[config.mk]
export PLATFORM = ihp-sg13g2
export DESIGN_NAME = serial_adder
export DESIGN_NICKNAME = d
export VERILOG_FILES = /design/src/rtl/serial_adder_pkg.sv /design/src/rtl/serial_adder_fa_cell.sv /design/src/rtl/serial_adder.sv
export SDC_FILE = /design/constraint.sdc
export NUM_CORES = 1
export LEC_CHECK = 0
export BUFFER_PORTS_ARGS = -buffer_cell sg13g2_buf_2
export CAP_MARGIN = 20
export CORE_MARGIN = 25
export CORE_UTILIZATION = 51
export CTS_BUF_LIST = sg13g2_buf_2 sg13g2_buf_4 sg13g2_buf_8
export CTS_CLUSTER_DIAMETER = 150
export DETAILED_ROUTE_END_ITERATION = 10
export PLACE_DENSITY = 0.84
export SKIP_LAST_GASP = 1
export SYNTH_ARGS = -nofsm -noshare
export SYNTH_HDL_FRONTEND = slang
export SYNTH_HIERARCHICAL = 1
export SYNTH_SLANG_ARGS = --single-unit
[constraint.sdc]
create_clock -name clk -period 1 [get_ports clk]
set_clock_uncertainty 0.2 [all_clocks]
set_input_delay 0.05 -clock clk [delete_from_list [all_inputs] [get_ports clk]]
set_output_delay 0.05 -clock clk [all_outputs]
set_load 0.01 [all_outputs]
[src/rtl/serial_adder_pkg.sv]
// rtl/serial_adder_pkg.sv - shared types and constants for the serial_adder block
package serial_adder_pkg;

  typedef enum logic [1:0] {
    IDLE  = 2'd0,
    SHIFT = 2'd1,
    DONE  = 2'd2
  } sa_state_e;

  localparam int SA_WIDTH = 8;

  // Bit-counter width; never below one bit so the smallest legal WIDTH still has a counter.
  function automatic int sa_cnt_w(input int w);
    return (w < 2) ? 1 : $clog2(w);
  endfunction

  localparam int SA_CNT_W = sa_cnt_w(SA_WIDTH);

endpackage

[src/rtl/serial_adder_fa_cell.sv]
// rtl/serial_adder_fa_cell.sv - combinational 3:2 counter (full-adder cell)
module fa_cell (
  input  logic a,
  input  logic b,
  input  logic c,
  output logic y,
  output logic z
);

  assign y = (a & b) | (a & c) | (b & c);
  assign z = a ^ b ^ c;

endmodule

[src/rtl/serial_adder.sv]
// rtl/serial_adder.sv - bit-serial LSB-first adder; SERIAL_ADDER_SUB_EN adds a subtract input
module serial_adder
  import serial_adder_pkg::*;
#(
  parameter int WIDTH = SA_WIDTH
) (
  input  logic             clk,
  input  logic             rst,
  input  logic             start,
`ifdef SERIAL_ADDER_SUB_EN
  input  logic             sub,
`endif
  input  logic [WIDTH-1:0] a_in,
  input  logic [WIDTH-1:0] b_in,
  output logic             busy,
  output logic             done,
  output logic [WIDTH-1:0] sum,
  output logic             cout
);

  localparam int                CNT_W    = sa_cnt_w(WIDTH);
  localparam logic [CNT_W-1:0]  CNT_LAST = CNT_W'(WIDTH - 1);

  sa_state_e         state_q, state_d;
  logic [WIDTH-1:0]  a_q, a_d;
  logic [WIDTH-1:0]  b_q, b_d;
  logic [WIDTH-1:0]  sum_q, sum_d;
  logic [CNT_W-1:0]  cnt_q, cnt_d;
  logic              carry_q, carry_d;
  logic              cout_q, cout_d;
  logic              fa_y, fa_z;
  logic [WIDTH-1:0]  b_load;
  logic              carry_load;

`ifdef SERIAL_ADDER_SUB_EN
  // Two's-complement subtract: invert B and inject the +1 through the initial carry.
  assign b_load     = sub ? ~b_in : b_in;
  assign carry_load = sub;
`else
  assign b_load     = b_in;
  assign carry_load = 1'b0;
`endif

  fa_cell u_fa_cell (
    .a (a_q[0]),
    .b (b_q[0]),
    .c (carry_q),
    .y (fa_y),
    .z (fa_z)
  );

  always_comb begin
    state_d = state_q;
    a_d     = a_q;
    b_d     = b_q;
    sum_d   = sum_q;
    cnt_d   = cnt_q;
    carry_d = carry_q;
    cout_d  = cout_q;
    case (state_q)
      IDLE: begin
        if (start) begin
          a_d     = a_in;
          b_d     = b_load;
          carry_d = carry_load;
          cnt_d   = '0;
          state_d = SHIFT;
        end
      end
      SHIFT: begin
        sum_d   = {fa_z, sum_q[WIDTH-1:1]};
        a_d     = {1'b0, a_q[WIDTH-1:1]};
        b_d     = {1'b0, b_q[WIDTH-1:1]};
        carry_d = fa_y;
        if (cnt_q == CNT_LAST) begin
          // Counter parks at its last value instead of wrapping.
          cout_d  = fa_y;
          state_d = DONE;
        end else begin
          cnt_d = cnt_q + CNT_W'(1);
        end
      end
      DONE: begin
        state_d = IDLE;
      end
      default: begin
        state_d = IDLE;
      end
    endcase
  end

  always_ff @(posedge clk) begin
    if (rst) begin
      state_q <= IDLE;
      a_q     <= '0;
      b_q     <= '0;
      sum_q   <= '0;
      cnt_q   <= '0;
      carry_q <= 1'b0;
      cout_q  <= 1'b0;
    end else begin
      state_q <= state_d;
      a_q     <= a_d;
      b_q     <= b_d;
      sum_q   <= sum_d;
      cnt_q   <= cnt_d;
      carry_q <= carry_d;
      cout_q  <= cout_d;
    end
  end

  assign busy = (state_q == SHIFT);
  assign done = (state_q == DONE);
  assign sum  = sum_q;
  assign cout = cout_q;

  a_busy_done_excl: assert property (@(posedge clk) !(busy && done));

endmodule
==> summary.txt, run 1 <==
Violated checks = setup timing
Yosys warning count = 4
CTS Sinks = 31
Final Instance Area = 4310 um^2
H-tree Lvls = 3
Mapped Cells = 163
CTS root buffer = buf_4
P_leak = 83.0 nW
CTS clk-pin slew, worst paths = 0.04 ns
Worst hold-check path type = input port to flop
IO Count = 30
Pre-CTS setup slack = -0.122 ns
Synth top area share = 56.8%
FF-to-FF Start = state_q[1]$_SDFFE_PP0P_
Max-fanout violation count = 0
TritonRoute pass-1 iters = 5
Remaining antenna violation count = 0
Initial Utilization = 55.0%
Final Setup Violations = 29
Final core occ = 88.6%
Slew Viols, Final = 0
Mapped Avg Cell Area = 16.4 um^2
Top cells by count, synth = 31 x dfrbpq_1, 31 x nand2_1, 24 x a21oi_1, 17 x inv_1, 14 x a221oi_1
First-pass GRT wire length = 9.54 mm
Crit Path Max Fanout = 7
Slew @ Worst Pin = 0.179 ns
PwrDens = 694 nW/um^2
I/O Buffers = 29
Critical Path, Cell by Cell = buf_1 -> or2_2 -> buf_8 -> a21oi_1 -> a221oi_1
Final period util = 118%
Drt wl/cell = 29.7 um
Initial antenna violation count = 0
Share of cells above drive strength 1 = 32.4%
Signal arrival time at the worst endpoint = 1.07 ns
Hold Vio Cnt, Final = 0
Slowest-stage cell, CP = or2_2
Core ar. = 4870 um^2
Largest net degree at the start of global routing = 9
DR vias/cell = 6.18
Mapped Area = 2670 um^2
DRT Wirelength = 8.44 mm
GRT Total Usage = 5.70%
Main synth FF type = dfrbpq_1
Placed instance area = 3270 um^2
Worst Setup SP = state_q[1]$_SDFFE_PP0P_
Non-Filler Instances = 284
Placed instance count = 236
CP endpoint kind = flop
Skew-Pair Late Insertion Delay = 0.22 ns
Power Total = 2.99 mW
DRT iter0 DRCs = 169
Post-DP HPWL = 3.99 mm
Top sig layer = Metal5
Ant diodes = 0
Hold_sp = start
Post-route DRC = 0
Worst hold slack = 0.109 ns
Metal4 WL post-DR = 1.12 mm
DRT Metal2 WL = 4.32 mm
Minimum clock period = 1.18 ns
Die H = 122 um
Die width = 122 um
Area contributors post-synth = dfrbpq_1 57%, nand2_1 8.4%, a21oi_1 8.1%
Netlist cell types = 20
Worst setup SP type = flop
RSZ-0062 raised after global routing = yes
Crit-path max cell delay = 0.23 ns
Max clock buf depth = 2
Via count = 1754
Area of the die = 15000 um^2
CTS tree = done
Max-slew headroom = 92.9%
Critical Path RT = 0.88 ns
Status = finished, violations left
Tap Cells = 0
Critical path class = flop to flop
Maximum vdd ir drop = 8.38 mV
Top cell type by total area after synthesis = dfrbpq_1
Register area share after synthesis = 56.8%
Final net count = 298
#FFs+latches synth = 31
Max_cap viols = 0
Setup ws final = -0.184 ns
Fill count = 128
Highest clock rate = 845 MHz
Metal3 WL = 2.98 mm
# rows = 18
Area growth syn-to-layout = 61.1%
Remaining Overflow, GRT = 0
Vias in the first global route = 1445
CTS Buf Count = 9
TNS Setup = -2.87 ns
Placer Congestion = 0.468
==> critical path: cells and delay by family, from the launching register on <==
family | cells | cell delay [ns]
buffers and inverters | 2 | 0.20
AO/OA/AOI/OAI | 2 | 0.23
AND/OR/NAND/NOR | 1 | 0.23
flip-flops | 1 | 0.19
==> power by group <==
part	switching [mW]	internal [mW]
registers	0.0329	1.75
clock network	0.356	0.447
logic	0.187	0.220
total	0.576	2.41
==> timing repair <==
item                       CTS  global route
hold buffers                20             3
gates resized for setup     17            42
cloned                       0             0
setup endpoints to repair   28            32
hold endpoints to repair    31             5
setup buffers                4             7
pin swaps                    3            21
==> metal layers <==
metal   track usage, %  vias to the layer above
Metal3            7.67                      159
Metal5               0                        -
Metal2            15.9                      807
Metal1               -                      786
Metal4           0.180                        2
==> placed cells by master (no fill, tap or decap) <==
cell / count
a21oi_2: 6
buf_2: 39
nor2b_2: 1
nor3_1: 2
nor2_1: 8
nand2_2: 10
o21ai_1: 4
inv_1: 18
nand4_1: 1
buf_1: 13
a22oi_1: 5
buf_4: 10
tiehi: 31
buf_8: 15
nor2_2: 4
dfrbpq_2: 2
xnor2_1: 2
or2_2: 1
nand2b_1: 1
nand2b_2: 1
a221oi_1: 14
dlygate4sd3_1: 23
a21oi_1: 18
nand2_1: 21
nor2b_1: 1
dfrbpq_1: 29
buf_16: 2
mux2_1: 1
inv_4: 1
==> cells by family (layout without fill, tap and decap cells) <==
kind of cell | after synthesis | count (layout) | share of synthesized area, %
xor gates and xnor gates | 2 | 2 | 1.09
buffers and inverters | 30 | 121 | 7.60
other | 1 | 31 | 0.271
and+or+nand+nor | 51 | 51 | 14.5
AOI/OAI and AO/OA | 47 | 47 | 19.1
DFF | 31 | 31 | 56.8
muxes | 1 | 1 | 0.678
==> final cells by class <==
class	count	area [um^2]	area share (%)
tie	31	225	5.22
clock inverter	1	5.44	0.126
timing repair buffer	87	1230	28.5
inverter	18	103	2.40
clock buffer	15	185	4.29
multi-input combinational	101	1040	24.1
sequential	31	1520	35.3
==> worst paths after layout <==
path | end | slack [ns] | cells past startpoint
setup / recovery | a_q[6]$_SDFFE_PP0P_ | -0.18 | 5
hold / removal | cnt_q[1]$_SDFFE_PP0P_ | 0.11 | 7
setup reg to reg | a_q[6]$_SDFFE_PP0P_ | -0.18 | 5
hold reg to reg | a_q[5]$_SDFFE_PP0P_ | 0.12 | 2
==> sequential cells by signal (all words and copies together), names as in the netlist <==
register / flops
cout: 1
carry_q: 1
b_q: 8
cnt_q: 3
sum: 8
state_q: 2
a_q: 8
Note: power is estimated with default switching activity, not from simulation.
==> inputs of run 2 (changes only) <==
--- a/config.mk
+++ b/config.mk
@@ -7,12 +7,15 @@
 export LEC_CHECK = 0
 export BUFFER_PORTS_ARGS = -buffer_cell sg13g2_buf_2
 export CAP_MARGIN = 20
+export CELL_PAD_IN_SITES_DETAIL_PLACEMENT = 1
+export CELL_PAD_IN_SITES_GLOBAL_PLACEMENT = 2
+export CORE_ASPECT_RATIO = 0.6
 export CORE_MARGIN = 25
-export CORE_UTILIZATION = 51
+export CORE_UTILIZATION = 33
 export CTS_BUF_LIST = sg13g2_buf_2 sg13g2_buf_4 sg13g2_buf_8
 export CTS_CLUSTER_DIAMETER = 150
 export DETAILED_ROUTE_END_ITERATION = 10
-export PLACE_DENSITY = 0.84
+export PLACE_DENSITY = 0.83
 export SKIP_LAST_GASP = 1
 export SYNTH_ARGS = -nofsm -noshare
 export SYNTH_HDL_FRONTEND = slang
==> run 2 against run 1 <==
The flow still finishes with violations (setup timing). Combinational power shrank 6.1%. Count of clock-buffer cells in the layout down 1. Via count shrank 14%. Setup slack got worse by 0.0011 ns. Register-to-register slack about the same. Worst hold slack got worse by 0.085 ns. Highest routed layer is now Metal4.
==> summary.txt, run 2 (synthesis gave the netlist of run 1 again) <==
Largest net degree at the start of global routing = 9
Final net count = 308
CP endpoint kind = flop
CTS Buf Count = 9
Cell family with most CP delay = buffers and inverters
Die width = 166 um
Placer Congestion = 0.468
Slowest-stage cell, CP = a221oi_1
Non-Filler Instances = 293
Max clock buf depth = 2
Slew @ Worst Pin = 0.207 ns
Flop pwr share = 60.9%
Placed instance count = 238
Initial antenna violation count = 0
Clk pwr share = 26.0%
Remaining Overflow, GRT = 0
Status = finished, violations left
Signal arrival time at the worst endpoint = 1.05 ns
Post-DP HPWL = 4.58 mm
CP Buf/Inv Count = 3
Share of cells above drive strength 1 = 33.4%
Critical Path, Cell by Cell = nand2b_2 -> buf_2 -> buf_8 -> buf_8 -> nand2_1 -> a221oi_1
GRT Total Usage = 4.50%
Final period util = 118%
CTS tree = done
Combinational power share = 13.1%
Ant diodes = 0
# rows = 18
DRT iter0 DRCs = 73
CTS root buffer = buf_4
Sw frac = 18.1%
Final Setup Violations = 32
TritonRoute pass-1 iters = 4
Tap Cells = 0
DRT Wirelength = 7.11 mm
Critical Path RT = 0.86 ns
I/O Buffers = 29
Worst setup SP type = flop
Initial Utilization = 34.0%
Most common cell after layout, fill and taps aside = buf_2
Area growth syn-to-layout = 61.9%
CTS clk-pin slew, worst paths = 0.05 ns
First-pass GRT wire length = 9.95 mm
RSZ-0062 raised after global routing = yes
P_leak = 226 nW
Crit-path max cell delay = 0.21 ns
Area of the die = 19900 um^2
P_sw = 0.528 mW
Most frequent cells in the layout = 45 x buf_2, 31 x tiehi, 29 x dfrbpq_1
Violated checks = setup timing
IO Count = 30
Remaining antenna violation count = 0
Highest clock rate = 844 MHz
Die H = 120 um
Crit Path Max Fanout = 5
Via count = 1506
Maximum vdd ir drop = 5.69 mV
Slew Viols, Final = 0
Fill count = 528
Minimum clock period = 1.18 ns
Core ar. = 7870 um^2
Max-slew headroom = 91.7%
CTS Sinks = 31
Power Total = 2.91 mW
Max_cap viols = 0
Pint = 2.39 mW
Setup ws final = -0.185 ns
H-tree Lvls = 3
Flop2flop setup slack = -0.18 ns
Vias in the first global route = 1567
Critical path's most frequent cell = buf_8
Max-fanout violation count = 0
Drt wl/cell = 24.3 um
Hold Vio Cnt, Final = 0
DR vias/cell = 5.14
Post-route DRC = 0
PwrDens = 673 nW/um^2
Worst hold-check path type = input port to flop
Critical path class = flop to flop
Skew-Pair Late Insertion Delay = 0.22 ns
## run 2: cell types whose count changed in the layout (fill, tap and decap cells not counted), sizes merged
cell / before / now
buf: 79 / 88
## run 2: layer usage
layer | wire [um] | track usage, % | part of all wire (%) | up-vias
Metal1 | - | - | - | 805
Metal2 | 4030 | 11.1 | 57 | 689
Metal3 | 3040 | 7.35 | 43 | 12
Metal4 | 39 | 0 | 0.55 | 0
Metal5 | 0 | 0 | 0 | -
## run 2: metrics by stage
step           TNS (ns)  setup WS, ns  util (%)  hold WS (ns)  cell area, um^2
2_1_floorplan    -0.458       -0.0664         -       -0.0382             2930
3_3_place_gp      -1.22       -0.0913      42.4        0.0350             3340
3_5_place_dp      -2.44        -0.159      42.4        0.0372             3340
4_1_cts           -2.23        -0.148      51.2       0.00198             4030
5_1_grt           -3.62        -0.232      55.0        0.0382             4330
6_report          -1.95        -0.185      55.0        0.0239             4330
## run 2: power by group through the flow
stage	Clock [mW]	Sequential, mW	Combinational (mW)
6_report	0.758	1.77	0.382
3_5_place_dp	0	1.79	0.225
4_1_cts	0.759	1.77	0.309
5_1_grt	0.830	1.78	0.417
2_1_floorplan	0	1.78	0.133
3_3_place_gp	0	1.79	0.221
## run 2: worst paths after layout
check                                        startpoint                    end  cells past startpoint
worst max-delay path            state_q[1]$_SDFFE_PP0P_    a_q[3]$_SDFFE_PP0P_                      6
worst min-delay path                              start  cnt_q[1]$_SDFFE_PP0P_                      6
worst max register to register  state_q[1]$_SDFFE_PP0P_    a_q[3]$_SDFFE_PP0P_                      6
worst min register to register      sum[0]$_SDFFE_PP0P_    sum[0]$_SDFFE_PP0P_                      2
## run 2: final cells by class
cell class	count	area [um^2]	share of cell area [%]
flip-flops and latches	31	1520	35.1
repair buffers	97	1230	28.4
multi-input cells	101	1070	24.6
tie cells	31	225	5.19
clock buffers	14	176	4.06
inverters	18	103	2.39
clock inverters	1	5.44	0.126
## run 2: repair_timing
item                                   4_1_cts  5_1_grt
setup buffers                               10        9
hold buffers                                23        0
endpoints found under the hold margin       29        0
resized for setup                           13       40
setup endpoints to repair                   29       33
pin swaps                                    6       19
## run 2: tightest hold or removal path: stages
cell,delay (ns)
buf_2,0.06
nor2_2,0.05
buf_1,0.08
nor2_2,0.04
nand2_1,0.04
a221oi_1,0.07
==> inputs of run 3 (changes only) <==
--- a/config.mk
+++ b/config.mk
@@ -11,13 +11,12 @@
 export CELL_PAD_IN_SITES_GLOBAL_PLACEMENT = 2
 export CORE_ASPECT_RATIO = 0.6
 export CORE_MARGIN = 25
-export CORE_UTILIZATION = 33
+export CORE_UTILIZATION = 38
 export CTS_BUF_LIST = sg13g2_buf_2 sg13g2_buf_4 sg13g2_buf_8
 export CTS_CLUSTER_DIAMETER = 150
 export DETAILED_ROUTE_END_ITERATION = 10
-export PLACE_DENSITY = 0.83
+export PLACE_DENSITY = 0.78
 export SKIP_LAST_GASP = 1
 export SYNTH_ARGS = -nofsm -noshare
 export SYNTH_HDL_FRONTEND = slang
-export SYNTH_HIERARCHICAL = 1
 export SYNTH_SLANG_ARGS = --single-unit
==> constraint.sdc (replaced) <==
create_clock -name clk -period 1.25 [get_ports clk]
set_clock_uncertainty 0.2 [all_clocks]
set_input_delay 0.0625 -clock clk [delete_from_list [all_inputs] [get_ports clk]]
set_output_delay 0.0625 -clock clk [all_outputs]
set_load 0.01 [all_outputs]
==> run 3 against run 2 <==
The flow now finishes without violations. Non-clock buffer count down 25. Count of clock-buffer cells in the layout fell by 5. Sequential power decreased by 20%. Via count increased by 2.3%. Worst hold slack improved by 0.074 ns. Global-route usage grew 0.43 points. Utilization down 0.69 points. Critical path type is now input port to flop. Critical endpoint is now b_q[3]$_SDFFE_PP0P_. Highest routed layer unchanged.
==> summary.txt, run 3 <==
Skew-Pair Late Insertion Delay = 0.23 ns
CP Buf/Inv Count = 3
Remaining Overflow, GRT = 0
Cell family with most CP delay = buffers and inverters
Netlist cell types = 28
Core ar. = 7400 um^2
Placed instance count = 248
Final period util = 95.7%
Maximum vdd ir drop = 3.96 mV
Minimum clock period = 1.20 ns
Hold_sp = sum[0]$_SDFFE_PP0P_
Hold Vio Cnt, Final = 0
Post-synthesis mux area share = 0%
Xor and xnor fraction of the mapped netlist area = 0.476%
I/O Buffers = 29
Top cell type by total area after synthesis = dfrbpq_1
Power Total = 2.15 mW
Simple-gate area share of the yosys netlist = 25.6%
Worst setup SP type = input port
Die H = 119 um
Signal arrival time at the worst endpoint = 1.09 ns
Non-Filler Instances = 278
#FFs+latches synth = 31
Tap Cells = 0
Max-slew headroom = 92.1%
Slowest-stage cell, CP = dlygate4sd3_1
Highest clock rate = 836 MHz
Area of the die = 19800 um^2
CP endpoint kind = flop
Area contributors post-synth = dfrbpq_1 50%, a221oi_1 7.6%, nand2_1 6.7%
Die width = 166 um
Status = finished, final reports clean
TritonRoute pass-1 iters = 4
Most frequent cells in the layout = 32 x buf_2, 31 x tiehi, 30 x dfrbpq_1
Synth top area share = 49.8%
GRT Total Usage = 4.92%
First-pass GRT wire length = 10.9 mm
Most common cell after layout, fill and taps aside = buf_2
P_leak = 207 nW
Final Setup Violations = 0
Drt wl/cell = 24.1 um
Slew Viols, Final = 0
Reg2reg end = cnt_q[1]$_SDFFE_PP0P_
Area growth syn-to-layout = 31.9%
Mapped Area = 3050 um^2
Worst hold-check path type = flop to flop
Via count = 1541
Crit path depth = 6
Post-DP HPWL = 5.12 mm
PwrDens = 535 nW/um^2
# rows = 17
Register area share after synthesis = 49.8%
Main combinational cell family by area after synthesis = simple AND/OR/NAND/NOR gates
Compound-Gate Fraction of Synth Area = 13.5%
DRT Wirelength = 6.70 mm
Critical path class = input port to flop
Initial Utilization = 41.2%
Worst Setup EP = b_q[3]$_SDFFE_PP0P_
Critical Path RT = 1.14 ns
H-tree Lvls = 3
DRT iter0 DRCs = 75
CTS Sinks = 31
Final core occ = 54.3%
CTS tree = done
Most frequent cell after synthesis = dfrbpq_1
Crit-path max cell delay = 0.36 ns
Vias in the first global route = 1729
DR vias/cell = 5.54
Max-fanout violation count = 0
Reg2Reg Depth = 5
Initial antenna violation count = 0
CTS clk-pin slew, worst paths = 0.04 ns
Yosys warning count = 1
Main synth FF type = dfrbpq_1
CTS root buffer = buf_4
Placer Congestion = 0.483
Flop2flop setup slack = 0.11 ns
Max_cap viols = 0
Mapped Avg Cell Area = 16.9 um^2
Final net count = 298
CTS Buf Count = 9
Max clock buf depth = 2
FF-to-FF Start = state_q[0]$_SDFFE_PP0P_
Slew @ Worst Pin = 0.199 ns
Share of cells above drive strength 1 = 18.7%
Largest net degree at the start of global routing = 9
Top cells by count, synth = 31 x dfrbpq_1, 28 x nand2_1, 18 x inv_1, 16 x a221oi_1
Worst Setup SP = start
Mapped Cells = 181
Critical Path, Cell by Cell = dlygate4sd3_1 -> buf_2 -> or2_2 -> buf_1 -> and3_1 -> a221oi_1
IO Count = 30
Post-route DRC = 0
Crit Path Max Fanout = 7
Ant diodes = 0
Remaining antenna violation count = 0
[run 3: changes by cell type after synthesis, moves of 3 or more]
cell / change
and3_1: +14
buf_4: +5
nand3b_1: +14
a22oi_1: -5
nand2_1: -3
a21oi_1: -12
buf_8: +3
nand3_1: +7
nor2_1: -8
buf_1: -5
[run 3: cell families (layout without fill, tap and decap cells)]
kind of cell              after synthesis  after routing
AOI/OAI and AO/OA                      35             35
DFF                                    31             31
other                                   1             31
xor gates and xnor gates                1              1
and+or+nand+nor                        79             79
buffers and inverters                  34            101
[run 3: final cells by class]
type | count | area [um^2]
Clock inverter | 1 | 5.44
Sequential cell | 31 | 1520
Clock buffer | 9 | 131
Fill cell | 509 | 3380
Tie cell | 31 | 225
Inverter | 19 | 109
Multi-Input combinational cell | 115 | 1210
Timing Repair Buffer | 72 | 822
[run 3: metrics by stage]
stage / setup TNS (ns) / hold slack (ns) / cell area (um^2) / setup slack [ns]
after global routing: -0.00141 / 0.130 / 4020 / -0.00141
after floorplan: 0 / -0.0568 / 3270 / 0.237
after detailed placement: 0 / 0.0229 / 3560 / 0.0221
after global placement: 0 / 0.0217 / 3560 / 0.116
final: 0 / 0.0981 / 4020 / 0.0534
after CTS: 0 / 0.104 / 4000 / 0.00664
[run 3: worst min-delay path by stage]
stage                                  to  slack [ns]  depth (start not counted)
finish                sum[0]$_SDFFE_PP0P_         0.1                          2
global placement      sum[1]$_SDFFE_PP0P_        0.02                          2
detailed placement    sum[1]$_SDFFE_PP0P_        0.02                          2
CTS                   sum[0]$_SDFFE_PP0P_        0.10                          2
floorplan           cnt_q[2]$_SDFFE_PP0P_       -0.06                          1
global route          sum[0]$_SDFFE_PP0P_        0.13                          2
[run 3: power breakdown]
part | total (mW) | internal [mW] | switching, mW
logic | 0.221 | 0.114 | 0.107
clock network | 0.509 | 0.265 | 0.244
registers | 1.42 | 1.40 | 0.0231
total | 2.15 | 1.78 | 0.374
[run 3: routing by layer]
layer	track usage (%)	vias up	wire length [um]
Metal3	7.49	21	2920
Metal4	0	0	102
Metal2	12.9	696	3670
Metal5	0	-	0
Metal1	-	824	-
[run 3: timing repair]
item / 4_1_cts / 5_1_grt
setup endpoints to repair: 2 / 15
hold buffers: 18 / 0
pin swaps: 0 / 1
gates resized for setup: 1 / 4
setup buffers: 1 / 1
endpoints found under the hold margin: 24 / 0
[run 3: tightest hold or removal path, stage by stage (launching register included)]
cell and delay [ns]:
dfrbpq_1 0.18, nand2_1 0.03, a21oi_1 0.05
